--- src/rtl/lab5_pkg.sv ---
// Shared definitions for the coin credit bank.
// Holds the default coin price and game-count ceiling, the coin type
// encoding seen on the CoinValue pins, and the states of the coin slot FSM.
package lab5_pkg;

   localparam int COIN_PRICE = 4;
   localparam int MAX_GAMES  = 7;

   typedef enum logic [1:0] {
      COIN_NONE  = 2'b00,
      COIN_ONE   = 2'b01,
      COIN_TWO   = 2'b10,
      COIN_THREE = 2'b11
   } coin_t;

   typedef enum logic {
      IDLE = 1'b0,
      HELD = 1'b1
   } coinState_t;

   // The coin encoding is its own unit value, widened to the accumulator width.
   function automatic logic [3:0] coinUnits(input coin_t coin);
      return {2'b00, coin};
   endfunction

endpackage

--- src/rtl/coin_pulse.sv ---
// Coin slot event detector.
// Turns the level-type CoinInserted signal from the coin slot into a single
// coin event per insertion, and presents the coin type sampled on that edge.
// Ports:
//   clock        - system clock, rising edge
//   reset        - synchronous, active-low
//   CoinInserted - slot level, one coin per 0->1 transition
//   CoinValue    - coin type, only meaningful on the event edge
//   coinEvent    - high for the one cycle in which a new coin is seen
//   coinValue    - CoinValue captured with the event, 00 otherwise
module coin_pulse (
   input  logic       clock,
   input  logic       reset,
   input  logic       CoinInserted,
   input  logic [1:0] CoinValue,
   output logic       coinEvent,
   output logic [1:0] coinValue
);

   import lab5_pkg::*;

   coinState_t state;
   coinState_t stateNext;
   logic       prevInserted;

   // prevInserted comes out of reset as 1 so that a slot which is already
   // held high when reset is released is not mistaken for a fresh coin.
   always_ff @(posedge clock) begin
      if (!reset) begin
         state        <= IDLE;
         prevInserted <= 1'b1;
      end else begin
         state        <= stateNext;
         prevInserted <= CoinInserted;
      end
   end

   // A coin is only recognised from IDLE, so however long the slot stays
   // high in HELD no second coin is produced; the slot must fall first.
   always_comb begin
      stateNext = state;
      coinEvent = 1'b0;
      coinValue = 2'b00;
      case (state)
         IDLE: begin
            if (CoinInserted && !prevInserted) begin
               coinEvent = 1'b1;
               coinValue = CoinValue;
               stateNext = HELD;
            end
         end
         HELD: begin
            if (!CoinInserted) begin
               stateNext = IDLE;
            end
         end
         default: stateNext = IDLE;
      endcase
   end

endmodule

--- src/rtl/coin_credit_bank.sv ---
// Coin credit bank for an arcade-style game controller.
// Accumulates coin units into partial credit, converts every PRICE units
// into one paid game, and hands games out on GameStarted pulses.
// Ports:
//   clock        - system clock, rising edge
//   reset        - synchronous, active-low
//   CoinValue    - coin type (00 invalid, 01/10/11 = 1/2/3 units)
//   CoinInserted - coin slot level
//   GameStarted  - one-cycle pulse, consumes one paid game
//   NumGames     - paid games not yet started, saturates at MAX_GAMES
//   Credit       - units collected toward the next game
//   CoinAccepted - one-cycle pulse when a coin was counted
//   Drop         - one-cycle pulse when a coin was returned
//   CanStart     - high whenever NumGames is non-zero
module coin_credit_bank #(
   parameter int PRICE     = lab5_pkg::COIN_PRICE,
   parameter int MAX_GAMES = lab5_pkg::MAX_GAMES
) (
   input  logic       clock,
   input  logic       reset,
   input  logic [1:0] CoinValue,
   input  logic       CoinInserted,
   input  logic       GameStarted,
   output logic [3:0] NumGames,
   output logic [2:0] Credit,
   output logic       CoinAccepted,
   output logic       Drop,
   output logic       CanStart
);

   import lab5_pkg::*;

   localparam logic [3:0] PRICE_U = 4'(PRICE);
   localparam logic [3:0] MAX_U   = 4'(MAX_GAMES);

   logic       coinEvent;
   logic [1:0] coinValue;
   logic [3:0] sum;
   logic       reject;
   logic       accept;
   logic       award;
   logic       consume;
   logic [3:0] gamesNext;
   logic [2:0] creditNext;

   coin_pulse uPulse (
      .clock        (clock),
      .reset        (reset),
      .CoinInserted (CoinInserted),
      .CoinValue    (CoinValue),
      .coinEvent    (coinEvent),
      .coinValue    (coinValue)
   );

   // The saturation test looks at the registered NumGames, so a game being
   // started on the same edge does not make room for this coin. An award and
   // a consume on the same edge cancel out and leave NumGames as it was.
   always_comb begin
      sum        = {1'b0, Credit} + coinUnits(coin_t'(coinValue));
      reject     = coinEvent && ((coinValue == 2'b00) || (NumGames == MAX_U));
      accept     = coinEvent && !reject;
      award      = accept && (sum >= PRICE_U);
      consume    = GameStarted && (NumGames != 4'd0);
      creditNext = Credit;
      if (accept) begin
         creditNext = award ? 3'(sum - PRICE_U) : sum[2:0];
      end
      gamesNext = NumGames;
      if (award && !consume) begin
         gamesNext = NumGames + 4'd1;
      end else if (consume && !award) begin
         gamesNext = NumGames - 4'd1;
      end
   end

   // CanStart is derived from the next count so that it always agrees with
   // the NumGames value registered on the same edge.
   always_ff @(posedge clock) begin
      if (!reset) begin
         NumGames     <= 4'd0;
         Credit       <= 3'd0;
         CoinAccepted <= 1'b0;
         Drop         <= 1'b0;
         CanStart     <= 1'b0;
      end else begin
         NumGames     <= gamesNext;
         Credit       <= creditNext;
         CoinAccepted <= accept;
         Drop         <= reject;
         CanStart     <= (gamesNext != 4'd0);
      end
   end

endmodule

--- config.mk ---
export PLATFORM = asap7
export DESIGN_NAME = coin_credit_bank
export DESIGN_NICKNAME = d
export VERILOG_FILES = /design/src/rtl/lab5_pkg.sv /design/src/rtl/coin_pulse.sv /design/src/rtl/coin_credit_bank.sv
export SDC_FILE = /design/constraint.sdc
export NUM_CORES = 1
export LEC_CHECK = 0
export ABC_CLOCK_PERIOD_IN_PS = 220
export BUFFER_PORTS_ARGS = -buffer_cell BUFx2_ASAP7_75t_R
export CAP_MARGIN = 20
export CORE_MARGIN = 1
export CORE_UTILIZATION = 48
export CORNER = BC
export CTS_CLUSTER_DIAMETER = 5
export DETAILED_ROUTE_END_ITERATION = 10
export GPL_TIMING_DRIVEN = 0
export PLACE_DENSITY_LB_ADDON = 0.25
export SLEW_MARGIN = 20
export SYNTH_ARGS = -nofsm -noshare
export SYNTH_HDL_FRONTEND = slang
export SYNTH_HIERARCHICAL = 1
export SYNTH_MINIMUM_KEEP_SIZE = 0
export SYNTH_SLANG_ARGS = --single-unit
--- constraint.sdc ---
# times in ps, capacitances in fF
create_clock -name clock -period 220 [get_ports clock]
set_input_delay 44 -clock clock [delete_from_list [all_inputs] [get_ports clock]]
set_output_delay 44 -clock clock [all_outputs]
set_load 1 [all_outputs]
--- asap7_excerpts/config.mk ---
# Excerpt of asap7/config.mk
# A value set with ?= is a default, which the design's own settings replace.
export DONT_USE_CELLS          = *x1p*_ASAP7* *xp*_ASAP7*
export DONT_USE_CELLS          += SDF* ICG*
export MIN_ROUTING_LAYER       ?= M2
export MIN_CLK_ROUTING_LAYER   ?= M4
export MAX_ROUTING_LAYER       ?= M7
--- asap7_excerpts/tech.lef ---
# Excerpt of asap7/lef/asap7_tech_1x_201209.lef
LAYER M2
  TYPE ROUTING ;
  DIRECTION HORIZONTAL ;
  WIDTH 0.018 ;
  PITCH 0.045 0.036 ;
END M2
LAYER M3
  TYPE ROUTING ;
  DIRECTION VERTICAL ;
  PITCH 0.036 ;
  WIDTH 0.018 ;
END M3
LAYER M4
  TYPE ROUTING ;
  DIRECTION HORIZONTAL ;
  PITCH 0.048 ;
  WIDTH 0.024 ;
END M4
LAYER M5
  TYPE ROUTING ;
  DIRECTION VERTICAL ;
  PITCH 0.048 ;
  WIDTH 0.024 ;
END M5
LAYER M6
  TYPE ROUTING ;
  DIRECTION HORIZONTAL ;
  PITCH 0.064 ;
  WIDTH 0.032 ;
END M6
LAYER M7
  TYPE ROUTING ;
  DIRECTION VERTICAL ;
  PITCH 0.064 ;
  WIDTH 0.032 ;
  TYPE ROUTING ;
  DIRECTION VERTICAL ;
END M7
# Excerpt of asap7/lef/asap7sc7p5t_28_R_1x_220121a.lef
SITE asap7sc7p5t
  CLASS CORE ;
  SIZE 0.054 BY 0.270 ;
END asap7sc7p5t
--- asap7_excerpts/setRC.tcl ---
# Excerpt of asap7/setRC.tcl
# Resistance in kohm and capacitance in fF, per um of wire. Final timing uses extracted values instead.
set_layer_rc -layer M2 -resistance 4.62311E-02 -capacitance 1.84542E-01
set_layer_rc -layer M3 -resistance 3.63251E-02 -capacitance 1.53955E-01
set_layer_rc -layer M4 -resistance 2.03083E-02 -capacitance 1.89434E-01
set_layer_rc -layer M5 -resistance 1.93005E-02 -capacitance 1.71593E-01
set_layer_rc -layer M6 -resistance 1.18619E-02 -capacitance 1.76146E-01
set_layer_rc -layer M7 -resistance 1.25311E-02 -capacitance 1.47030E-01
set_wire_rc -signal -resistance 3.23151E-02 -capacitance 1.73323E-01
set_wire_rc -clock -resistance 5.13971E-02 -capacitance 1.44549E-01
--- asap7_excerpts/cells.lib ---
/* Parts of the Liberty data used for synthesis and timing (excerpt, values as in the source). It
   holds, for a selection of cell families, the type with the most total area after synthesis (run
   1). Some cells of the worst setup path after layout (run 1) are included. Delay tables are given
   for some arcs of that path. The other tables are samples, cut to their first index points. All
   files have the units and conditions of the first. Everything else is left out. */
/* asap7/lib/NLDM/asap7sc7p5t_INVBUF_RVT_FF_nldm_220122.lib.gz */
library (asap7sc7p5t_INVBUF_RVT_FF_nldm_211120) {
  delay_model : table_lookup;
  capacitive_load_unit (1,ff);
  leakage_power_unit : "1pW";
  time_unit : "1ps";
  voltage_unit : "1V";
  nom_temperature : 0;
  nom_voltage : 0.77;
  operating_conditions (PVT_0P77V_0C) {
    process : 1;
    temperature : 0;
    voltage : 0.77;
  }
  cell (INVx1_ASAP7_75t_R) {
    area : 0.04374;
    leakage_power () {
      value : 32.6162;
    }
    pin (Y) {
      direction : output;
      function : "!A";
      max_capacitance : 46.08;
    }
    pin (A) {
      direction : input;
      capacitance : 0.683716;
    }
  }
}
/* asap7/lib/NLDM/asap7sc7p5t_OA_RVT_FF_nldm_211120.lib.gz */
library (asap7sc7p5t_OA_RVT_FF_nldm_211120) {
  power_lut_template (power_template_7x7_x1) {
    variable_1 : input_transition_time;
    variable_2 : total_output_net_capacitance;
  }
  cell (OA211x2_ASAP7_75t_R) {
    area : 0.11664;
    leakage_power () {
      value : 109.87;
    }
    pin (Y) {
      direction : output;
      function : "(A1 * B * C) + (A2 * B * C)";
      max_capacitance : 92.16;
      internal_power () {
        related_pin : "C";
        when : "(!A1 * A2 * B)";
        rise_power (power_template_7x7_x1) {
          index_1 ("5, 10, 20");
          index_2 ("1.44, 2.88, 5.76");
          values ( \
            "0.241871, 0.248194, 0.257926", \
            "0.239628, 0.245737, 0.255553", \
            "0.236844, 0.242005, 0.245015" \
          );
        }
      }
    }
    pin (A1) {
      direction : input;
      capacitance : 0.541166;
    }
    pin (A2) {
      direction : input;
      capacitance : 0.570419;
    }
    pin (B) {
      direction : input;
      capacitance : 0.437017;
    }
    pin (C) {
      direction : input;
      capacitance : 0.447261;
    }
  }
}
/* asap7/lib/NLDM/asap7sc7p5t_SIMPLE_RVT_FF_nldm_211120.lib.gz */
library (asap7sc7p5t_SIMPLE_RVT_FF_nldm_250407) {
  lu_table_template (delay_template_7x7) {
    variable_1 : input_net_transition;
    variable_2 : total_output_net_capacitance;
  }
  cell (AND2x2_ASAP7_75t_R) {
    area : 0.08748;
    cell_leakage_power : 91.3895;
    leakage_power () {
      value : 91.3895;
    }
    pin (Y) {
      direction : output;
      function : "(A * B)";
      max_capacitance : 92.16;
    }
    pin (A) {
      direction : input;
      capacitance : 0.565527;
    }
    pin (B) {
      direction : input;
      capacitance : 0.577011;
    }
  }
  cell (AND3x4_ASAP7_75t_R) {
    area : 0.20412;
    pin (Y) {
      direction : output;
      function : "(A * B * C)";
      max_capacitance : 184.32;
      timing () {
        related_pin : "B";
        timing_sense : positive_unate;
        timing_type : combinational;
        cell_rise (delay_template_7x7) {
          index_1 ("5, 10, 20, 40, 80, 160, 320");
          index_2 ("2.88, 5.76, 11.52, 23.04, 46.08, 92.16, 184.32");
          values ( \
            "20.2671, 23.2201, 28.1157, 36.6061, 52.3775, 83.2074, 144.587", \
            "21.4105, 24.361, 29.2578, 37.7522, 53.5345, 84.3551, 145.737", \
            "23.5079, 26.4497, 31.3484, 39.8585, 55.6208, 86.4548, 147.857", \
            "26.7587, 29.7602, 34.7476, 43.3401, 59.1594, 89.9965, 151.379", \
            "31.1876, 34.2782, 39.3146, 47.9749, 63.9602, 94.8904, 156.274", \
            "36.4613, 39.7673, 44.8964, 53.6192, 69.5843, 100.59, 162.211", \
            "41.6192, 45.2373, 50.8444, 59.8789, 75.9403, 106.928, 168.425" \
          );
        }
      }
    }
    pin (A) {
      direction : input;
      capacitance : 1.08526;
    }
    pin (B) {
      direction : input;
      capacitance : 1.04071;
    }
    pin (C) {
      direction : input;
      capacitance : 1.07619;
    }
  }
  cell (NAND2x1_ASAP7_75t_R) {
    area : 0.08748;
    cell_leakage_power : 73.0228;
    leakage_power () {
      value : 73.0228;
    }
    pin (Y) {
      direction : output;
      function : "(!A) + (!B)";
      max_capacitance : 46.08;
      timing () {
        related_pin : "B";
        timing_sense : negative_unate;
        timing_type : combinational;
        cell_rise (delay_template_7x7) {
          index_1 ("5, 10, 20, 40, 80, 160, 320");
          index_2 ("0.72, 1.44, 2.88, 5.76, 11.52, 23.04, 46.08");
          values ( \
            "6.22961, 8.31209, 12.2772, 19.9626, 35.14, 65.3641, 125.764", \
            "7.80387, 9.91639, 13.8902, 21.6295, 36.8554, 67.1283, 127.512", \
            "10.0462, 12.84, 17.2648, 25.0184, 40.2995, 70.6058, 131.058", \
            "13.3297, 16.99, 22.7989, 31.8865, 47.2529, 77.6117, 138.115", \
            "18.2496, 23.0692, 30.6842, 42.7136, 61.0688, 91.7357, 152.261", \
            "25.8527, 32.0535, 42.1948, 58.0262, 82.2779, 119.461, 180.477", \
            "38.1517, 46.3585, 59.5284, 80.5217, 112.785, 161.697, 236.168" \
          );
        }
      }
    }
    pin (A) {
      direction : input;
      capacitance : 1.07898;
    }
    pin (B) {
      direction : input;
      capacitance : 1.08055;
    }
  }
  cell (OR4x2_ASAP7_75t_R) {
    area : 0.11664;
    pin (Y) {
      direction : output;
      function : "(A) + (B) + (C) + (D)";
      max_capacitance : 92.16;
      timing () {
        related_pin : "A";
        timing_sense : positive_unate;
        timing_type : combinational;
        cell_fall (delay_template_7x7) {
          index_1 ("5, 10, 20, 40, 80, 160, 320");
          index_2 ("1.44, 2.88, 5.76, 11.52, 23.04, 46.08, 92.16");
          values ( \
            "27.9119, 31.1941, 36.4404, 45.0127, 59.8455, 87.334, 141.021", \
            "28.9466, 32.2239, 37.4677, 46.0599, 60.8753, 88.3536, 142.063", \
            "31.5545, 34.8224, 40.0703, 48.6542, 63.4762, 90.974, 144.673", \
            "37.1811, 40.4556, 45.665, 54.2559, 69.1126, 96.5948, 150.291", \
            "45.9979, 49.3401, 54.6352, 63.3856, 78.4362, 106.023, 159.702", \
            "59.3138, 62.7514, 68.1628, 76.8966, 91.9542, 119.732, 173.719", \
            "79.8434, 83.5457, 89.3752, 98.5096, 113.679, 141.357, 195.274" \
          );
        }
      }
    }
    pin (A) {
      direction : input;
      capacitance : 0.656953;
    }
    pin (B) {
      direction : input;
      capacitance : 0.61397;
    }
    pin (C) {
      direction : input;
      capacitance : 0.611683;
    }
    pin (D) {
      direction : input;
      capacitance : 0.629715;
    }
  }
}
/* asap7/lib/NLDM/asap7sc7p5t_SEQ_RVT_FF_nldm_220123.lib */
library (asap7sc7p5t_SEQ_RVT_FF_nldm_220123) {
  power_lut_template (passive_power_template_7x1) {
    variable_1 : input_transition_time;
  }
  cell (DFFHQNx1_ASAP7_75t_R) {
    area : 0.2916;
    leakage_power () {
      value : 150.698;
    }
    pin (QN) {
      direction : output;
      function : "IQN";
      max_capacitance : 46.08;
    }
    pin (CLK) {
      direction : input;
      capacitance : 0.52201;
      internal_power () {
        when : "(!D * !QN)";
        fall_power (passive_power_template_7x1) {
          index_1 ("5, 10");
          values ( \
            "0.729938, 0.724046" \
          );
        }
      }
    }
    pin (D) {
      direction : input;
      capacitance : 0.62135;
    }
    ff (IQN,IQNN) {
      clocked_on : "CLK";
      next_state : "!D";
    }
  }
}
# Cells and area after synthesis (run 1), for the excerpt's cell types
# synth_cells_by_type
cell_type	count	total_area_um2
DFFHQNx1	12	3.499
OA211x2	5	0.583
INVx1	13	0.569
AND2x2	6	0.525
NAND2x1	5	0.437
AND3x4	1	0.204
OR4x2	1	0.117
other types (24)	36	4.170
total	79	10.104

# Worst setup path after layout (run 1), arc by arc
# With extracted wires. A load is pins plus wire; the timer also models wire resistance, so a delay can differ from the table's value at that load.
# layout_path_start
path_type	register to register
launch_clk_at_ps	30.1
# layout_arcs
cell_type	arc	edge_in_out	wire_delay_in_ps	input_slew_ps	load_cap_fF	arc_delay_ps
DFFHQNx1	CLK to QN	rise to rise	0.0	17.3	1.92	42.3
AND3x4	B to Y	rise to rise	0.2	20.4	2.64	23.3
BUFx6f	A to Y	rise to rise	0.2	10.0	2.00	12.2
AND2x4	A to Y	rise to rise	0.1	5.3	3.97	15.0
FAx1	B to CON	rise to fall	0.3	10.1	2.70	21.8
NAND2x1	B to Y	fall to rise	0.1	35.3	3.57	23.5
AND4x2	C to Y	rise to rise	0.3	30.0	2.05	30.9
NOR3x1	B to Y	rise to fall	0.1	14.1	0.74	10.9
OA21x2	A2 to Y	fall to fall	0.1	13.7	1.75	19.9
OR4x2	A to Y	fall to fall	0.1	9.0	0.85	27.4
# layout_capture
arrival_time_ps	258.8
required_time_ps	249.5
slack_ps	-9.3

==> impl_metrics.toml, run 1 <==
[drt]
routedWlPerCell_um = 1.33
vias = 784
drc = 0
routed_wl_um = 184
dr.pass1.iters = 2
drt_iter0_drc = 3
ant_nets = 0
routed_via_density = 5.68

[global_routing]
track_usage_pct = 5.59
grt_overflow_total = 0
grt_first_pass_wirelength_um = 303
grt_max_degree = 11
first_global_vias = 763

[critical_path]
worst-setup-path-type = "register to register"
r2r_cells = 9
worst-path-buf-inv = 1
end_kind = "register"
cp_top_family = "simple AND/OR/NAND/NOR gates"
r2r_slack_ps = -9
r2r_start = "uPulse/state"
reg2reg_to = "CanStart"
crit_required_ps = 249
cp_slowest_cell = "DFFHQNx1"
cp-start-kind = "register"
crit_arrival_ps = 259
worstPathCellList = "AND3x4 -> BUFx6f -> AND2x4 -> FAx1 -> NAND2x1 -> AND4x2 -> NOR3x1 -> OA21x2 -> OR4x2"
max_stage_delay_ps = 42
critPathMaxFanout = 4

[die]
boundaryPins = 16
core-area_um2 = 19.6
start_util_pct = 51.6
die_area_um2 = 43.4
rows = 16
chipHeight_um = 6.59
fp.dieW_um = 6.59

[place]
placed_area_um2 = 12.1
place_congestion = 0.508
dp.cells = 126
io_buffers = 15
place_hpwl_um = 134

[yosys]
synth_commonest_cells = "INVx1, DFFHQNx1, AND2x2"
synthTopCellsByArea = "DFFHQNx1, OA211x2, INVx1"
synth.distinct_cells = 31
synth_cells = 79
avgSynthCellArea_um2 = 0.128
yosysSeqAreaShare_pct = 34.6
async_reset_ff_share_pct = 0
synth_nets = 86
ys_ff_latch = 12
synth_area_um2 = 10.1
yosys_warnings = 33
yosysMostFrequentCell = "INVx1"
synth_top_area_cell = "DFFHQNx1"
ys.flop_type = "DFFHQNx1"
synth_top_area_share_pct = 34.6

[pwr]
netSwitchingPower_mw = 0.0490
combPwrFrac_pct = 19.6
p_sw_share_pct = 25.9
leakage_nw = 9.53
p_int_mw = 0.140
seqPwrFrac_pct = 49.7
power_density_mw_per_mm2 = 14200
pwr-share-clk_pct = 30.7
vdd_drop_max_mv = 4.71

[outcome]
status = "complete, but fails checks"
violations = "negative setup slack"

[flow_run]
drv_cap = 0

[layout]
num-fill-cells = 122
final_cell_area_um2 = 13.3
area_delta_synth_final_pct = 31.5
drive_above_1_share_pct = 54.7
stdcell_count = 138
post-route-util_pct = 67.8
diodes = 0
finalNetCount = 114

[sta]
fin_tns_setup_ps = -9.28
slew_violations = 0
relSlewSlack_pct = 85.7
rsz0062_at_grt = "yes"
worst_slack_ps = -9.28
fmax_mhz = 4360
finalSetupViolCount = 1
post-route-period-util_pct = 104
skew_ps = 1.66
worst_pin_slew_ps = 45.6
finalHoldViolations = 0
fin_crit_ps = 229

[clocking]
clock-sinks = 12
cts_buffers = 3
ctsHtreeMaxLevel = 1
path_clk_slew_ps = 17
clockBufferDepth = 2
tritoncts = "done"
cts_root_buf = "BUFx2"
cts_hold_buf = 0
clk_latency_ps = 30

[min_path]
min_path_type = "primary input to register"
worstHoldEndpoint = "uPulse/prevInserted"
min_from = "reset"
holdPathStages = 2
[metrics by stage]
stage | setup WS [ps] | power, mW | hold WS, ps
floorplan | -19.8 | 0.122 | 38.8
global placement | -40.4 | 0.131 | 46.6
detailed placement | -40.9 | 0.131 | 47.9
CTS | -8.98 | 0.189 | 18.1
global route | -14.3 | 0.194 | 17.5
finish | -9.28 | 0.189 | 18.4
[worst max path at each step]
stage               cells past startpoint          from  slack (ps)       end
floorplan                               9  CoinInserted         -20  CanStart
global route                            9  uPulse/state         -14  CanStart
CTS                                     9  uPulse/state          -9  CanStart
finish                                  9  uPulse/state          -9  CanStart
detailed placement                     10  CoinInserted         -41  CanStart
global placement                       10  CoinInserted         -40  CanStart
[repair_timing]
item	CTS	global route
setup buffers	6	2
pin swaps	12	9
resized for setup	3	0
endpoints found under the hold margin	0	0
setup endpoints to repair	1	1
[cell families (layout without fill, tap and decap cells)]
group | Yosys count | after routing | share of synthesized area (%)
buffers and inverters | 17 | 44 | 9.24
flip-flops | 12 | 12 | 34.6
adder cells (fa/ha/maj) | 1 | 1 | 2.02
AO/OA/AOI/OAI | 17 | 17 | 20.5
AND/OR/NAND/NOR | 30 | 30 | 30.4
XOR/XNOR | 2 | 2 | 3.17
[metal layers]
layer	wire length [um]	global-route usage, %	up-vias
M1	-	-	316
M2	68	12.0	413
M3	86	10.1	43
M4	19	2.67	12
M5	10	2.84	0
M6	0	0	0
M7	0	0	-
[cell usage in the layout (no fill, tap or decap), drive strengths merged]
cell | synthesis | routed
NAND2 | 5 | 5
FA | 1 | 1
AND3 | 6 | 6
NOR2 | 2 | 2
AND4 | 2 | 2
OA211 | 5 | 5
AOI21 | 1 | 1
AO21 | 3 | 3
OR4 | 3 | 3
XNOR2 | 2 | 2
OR3 | 1 | 1
AO31 | 1 | 1
OA31 | 1 | 1
OR2 | 1 | 1
OR5 | 1 | 1
BUF | 2 | 29
DFFHQN | 12 | 12
NOR3 | 1 | 1
OAI21 | 2 | 2
INV | 15 | 15
OA21 | 4 | 4
AND2 | 8 | 8
[final cells by class]
type | instances | area (um^2) | share of cell area (%)
multi-input cells | 50 | 5.73 | 43.1
flip-flops and latches | 12 | 3.50 | 26.3
repair buffers | 23 | 1.85 | 13.9
well taps | 32 | 0.933 | 7.03
inverters | 15 | 0.714 | 5.38
clock buffers | 4 | 0.335 | 2.52
plain buffers | 2 | 0.219 | 1.65
[power groups by stage]
stage          clock network, mW  registers (mW)  logic [mW]
3_5_place_dp                   0          0.0969      0.0345
6_report                  0.0581          0.0939      0.0370
5_1_grt                   0.0612          0.0941      0.0387
2_1_floorplan                  0          0.0963      0.0262
4_1_cts                   0.0586          0.0939      0.0366
3_3_place_gp                   0          0.0968      0.0342
[flip-flops by register name, indices dropped and copies added, names as in the netlist]
| signal | count |
|---|---|
| CanStart | 1 |
| uPulse/state | 1 |
| uPulse/prevInserted | 1 |
| NumGames | 4 |
| CoinAccepted | 1 |
| Credit | 3 |
| Drop | 1 |
Note: power is estimated with default switching activity, not from simulation.
==> inputs of run 2 (changes only) <==
- CAP_MARGIN: 20 -> unset
- SKIP_CTS_REPAIR_TIMING: unset -> 1
==> run 2 against run 1 <==
The flow still finishes with violations (negative setup slack). Final cell count unchanged. Clock skew is essentially flat. Core utilization down 0.30 points. Worst setup slack got worse by 4.7 ps. Die area unchanged. Combinational power decreased by 1%. Final area fell by 0.44%. Global-route usage is 0.33 points lower.
==> impl_metrics.toml, run 2 (same netlist as run 1, synthesis figures left out) <==
[outcome]
status = "complete, but fails checks"
violations = "negative setup slack"

[clocking]
cts_buffers = 3
clk_latency_ps = 30
path_clk_slew_ps = 18
clockBufferDepth = 2
tritoncts = "done"
ctsHtreeMaxLevel = 1
clock-sinks = 12
cts_root_buf = "BUFx2"

[sta]
slew_violations = 0
finalHoldViolations = 0
worst_slack_ps = -14.0
post-route-period-util_pct = 106
finalSetupViolCount = 1
fin_tns_setup_ps = -14.0
worst_pin_slew_ps = 45.5
fin_crit_ps = 234
rsz0062_at_grt = "yes"
fmax_mhz = 4270
skew_ps = 1.68
relSlewSlack_pct = 85.8

[critical_path]
cp-start-kind = "register"
crit_required_ps = 250
cp_top_family = "simple AND/OR/NAND/NOR gates"
max_stage_delay_ps = 43
crit_arrival_ps = 264
critPathMaxFanout = 3
worst-setup-path-type = "register to register"
cpMostUsedCell = "AND2x4"
cp_slowest_cell = "DFFHQNx1"
end_kind = "register"
worstPathCellList = "AND3x4 -> AND2x4 -> AND2x4 -> FAx1 -> AND2x2 -> OR4x1 -> AND4x1 -> AO21x2 -> OR4x2"
worst-path-buf-inv = 0

[global_routing]
first_global_vias = 725
track_usage_pct = 5.26
grt_max_degree = 11
grt_overflow_total = 0
grt_first_pass_wirelength_um = 287

[place]
placed_area_um2 = 12.1
place_worst_setup_slack_ps = -40.9
place_hpwl_um = 134
io_buffers = 15
place_congestion = 0.508

[layout]
final_cell_area_um2 = 13.2
final_cell_mix = "BUFx2, INVx1, DFFHQNx1"
num-fill-cells = 118
finalNetCount = 114
final_common_cell = "BUFx2"
largest_register_ffs = 4
diodes = 0
seq_area_um2 = 3.50
drive_above_1_share_pct = 54.7
top_regs = "NumGames (4), Credit (3)"
multi_input_area_um2 = 5.73
area_delta_synth_final_pct = 30.9
regMostFlops = "NumGames"

[drt]
drc = 0
dr.pass1.iters = 2
wirelength_m2_um = 71
routed_wl_um = 190
routed_via_density = 5.81
drt_iter0_drc = 9
wl_m4_um = 16
routedWlPerCell_um = 1.38
highest_layer = "M5"
vias = 802
ant_nets = 0
dr_wl_m3_um = 93

[pwr]
p_sw_share_pct = 26.1
leakage_nw = 9.45
netSwitchingPower_mw = 0.0494
vdd_drop_max_mv = 4.77
combPwrFrac_pct = 19.4
p_int_mw = 0.140
power_density_mw_per_mm2 = 14300
seqPwrFrac_pct = 49.7
pwr-share-clk_pct = 31.0

[die]
chipHeight_um = 6.59
start_util_pct = 51.6
rows = 16
boundaryPins = 16
core-area_um2 = 19.6
fp.dieW_um = 6.59
die_area_um2 = 43.4

[min_path]
min_path_type = "primary input to register"

[flow_run]
drv_cap = 0
run 2: cell types whose count changed in the layout (fill, tap and decap cells not counted):
cell,previous run,this run
BUFx3,7,8
BUFx6f,2,1
run 2: power by group through the flow:
stage	clock network (mW)	registers, mW	logic, mW
6_report	0.0585	0.0939	0.0366
5_1_grt	0.0609	0.0942	0.0383
4_1_cts	0.0586	0.0939	0.0346
3_5_place_dp	0	0.0969	0.0345
3_3_place_gp	0	0.0968	0.0342
2_1_floorplan	0	0.0963	0.0262
run 2: worst paths after layout:
kind	start	end	slack, ps	cells past startpoint
min reg2reg	uPulse/prevInserted	uPulse/state	48	1
max	uPulse/state	CanStart	-14	9
min	reset	uPulse/prevInserted	18	2
max reg2reg	uPulse/state	CanStart	-14	9
run 2: cell type report:
type	instances	area share [%]
multi-input combinational	50	43.3
sequential	12	26.5
timing repair buffer	23	13.6
tap	32	7.06
inverter	15	5.40
clock buffer	4	2.54
buffer	2	1.65
run 2: metal layers:
layer  vias up  GRT usage (%)
M4          12           2.67
M6           0              0
M1         316              -
M7           -              0
M2         438           11.2
M5           0           2.84
M3          36           9.36
run 2: metrics by stage:
step	utilization (%)	total power, mW	hold WS [ps]	instances
CTS	63.6	0.187	18.1	130
floorplan	-	0.122	38.8	79
detailed placement	61.9	0.131	47.9	126
global placement	61.9	0.131	46.6	126
finish	67.5	0.189	18.5	138
global route	67.5	0.193	17.6	138
==> inputs of run 3 (changes only) <==
- ABC_CLOCK_PERIOD_IN_PS: 220 -> 230
- CORE_UTILIZATION: 48 -> 35
- TNS_END_PERCENT: unset -> 100
- clock period: 220 -> 230 ps (I/O delays scaled with it)
==> run 3 against run 2 <==
The flow still finishes with violations (negative setup slack). Routed wire length is 8.9% lower. Clock skew is 0.12 ps higher. Clock-buffer cell count is 1 lower. Largest power group unchanged. Hold slack better by 3.2 ps. Worst setup slack better by 11 ps. Final cell count is 0.72% higher. Clock power is 26% lower. First-iteration DRC count is 44% lower. Combinational power is 6.6% lower. Core utilization is 20 points lower. Die area is 25% higher.
==> impl_metrics.toml, run 3 (same netlist as run 1, synthesis figures left out) <==
[clocking]
cts_root_buf = "BUFx2"
cts_buffers = 3
path_clk_slew_ps = 15
tritoncts = "done"
ctsHtreeMaxLevel = 1
clock-sinks = 12
clockBufferDepth = 2
clk_latency_ps = 30

[die]
boundaryPins = 16
core-area_um2 = 27.4
chipHeight_um = 7.37
start_util_pct = 36.8
die_area_um2 = 54.3
fp.dieW_um = 7.37
rows = 19

[layout]
post-route-util_pct = 47.2
finalNetCount = 110
area_delta_synth_final_pct = 28.0
drive_above_1_share_pct = 52.5
largest_register_ffs = 4
regMostFlops = "NumGames"
final_common_cell = "BUFx2"
stdcell_count = 139
top_regs = "NumGames (4), Credit (3)"
diodes = 0
final_cell_mix = "BUFx2, INVx1, DFFHQNx1"

[critical_path]
r2r_start = "uPulse/state"
end_kind = "register"
crit_required_ps = 259
cp-start-kind = "register"
r2r_cells = 9
crit_arrival_ps = 262
crit_path_start = "uPulse/state"
reg2reg_to = "CanStart"
worst-setup-path-type = "register to register"
critPathMaxFanout = 8
r2r_slack_ps = -3

[global_routing]
grt_max_degree = 11
track_usage_pct = 4.17
first_global_vias = 715
grt_overflow_total = 0
grt_first_pass_wirelength_um = 278

[sta]
fmax_mhz = 4290
fin_crit_ps = 233
rsz0062_at_grt = "yes"
finalSetupViolCount = 1
fin_tns_setup_ps = -2.83
worst_pin_slew_ps = 45.3
post-route-period-util_pct = 101
holdWs_ps = 21.7
worst_slack_ps = -2.83
skew_ps = 1.80
finalHoldViolations = 0
relSlewSlack_pct = 85.8
slew_violations = 0

[min_path]
worstHoldEndpoint = "uPulse/prevInserted"
holdPathStages = 2
min_from = "reset"
min_path_type = "primary input to register"

[place]
io_buffers = 15
dp.cells = 132
place_congestion = 0.458
place_hpwl_um = 133

[drt]
routed_wl_um = 173
routedWlPerCell_um = 1.24
vias = 731
routed_via_density = 5.26
drc = 0
dr.pass1.iters = 2
drt_iter0_drc = 5
ant_nets = 0

[flow_run]
drv_cap = 0

[pwr]
leakage_nw = 8.92
fin_total_pwr_mw = 0.167
power_density_mw_per_mm2 = 12900
vdd_drop_max_mv = 5.02

[outcome]
violations = "negative setup slack"
status = "complete, but fails checks"
-- run 3: changes by cell type in the layout (fill, tap and decap cells not counted) --
cell	delta
BUFx3	-4
BUFx4f	-1
-- run 3: final cells by class --
class / count / area, um^2
tap: 38 / 1.11
clock buffer: 3 / 0.219
multi-input combinational: 50 / 5.73
timing repair buffer: 19 / 1.44
buffer: 2 / 0.219
sequential: 12 / 3.50
fill: 158 / 14.5
inverter: 15 / 0.714
-- run 3: worst max path at each step --
| stage | depth (start not counted) | to |
|---|---|---|
| floorplan | 9 | CanStart |
| global placement | 10 | CanStart |
| detailed placement | 10 | CanStart |
| CTS | 9 | CanStart |
| global route | 9 | CanStart |
| finish | 9 | CanStart |
-- run 3: power by group --
group / internal (mW) / total (mW) / switching (mW)
sequential: 0.0855 / 0.0898 / 0.00422
clock: 0.0177 / 0.0430 / 0.0253
combinational: 0.0196 / 0.0342 / 0.0145
-- run 3: worst max-delay path, stage by stage, from the launching register on --
cell	delay (ps)
DFFHQNx1	42
AND3x4	24
AND2x4	15
BUFx3	15
OA21x2	16
OA31x2	31
NAND2x1	12
OR5x1	33
AND3x2	15
OR4x2	30
-- run 3: per-stage QoR --
step                instance area, um^2  setup slack [ps]
floorplan                          10.1             -11.8
global placement                   12.3             -33.1
detailed placement                 12.3             -33.4
CTS                                12.5             -9.42
global route                       12.9             -8.45
finish                             12.9             -2.83
-- run 3: routing by layer --
layer	part of all wire (%)	wire (um)	track usage (%)	vias up
M7	0	0	0	-
M6	0	0	0	0
M5	6.4	11	2.53	0
M4	4.0	7	0.958	13
M3	47	82	8.09	28
M2	42	72	8.89	383
M1	-	-	-	307
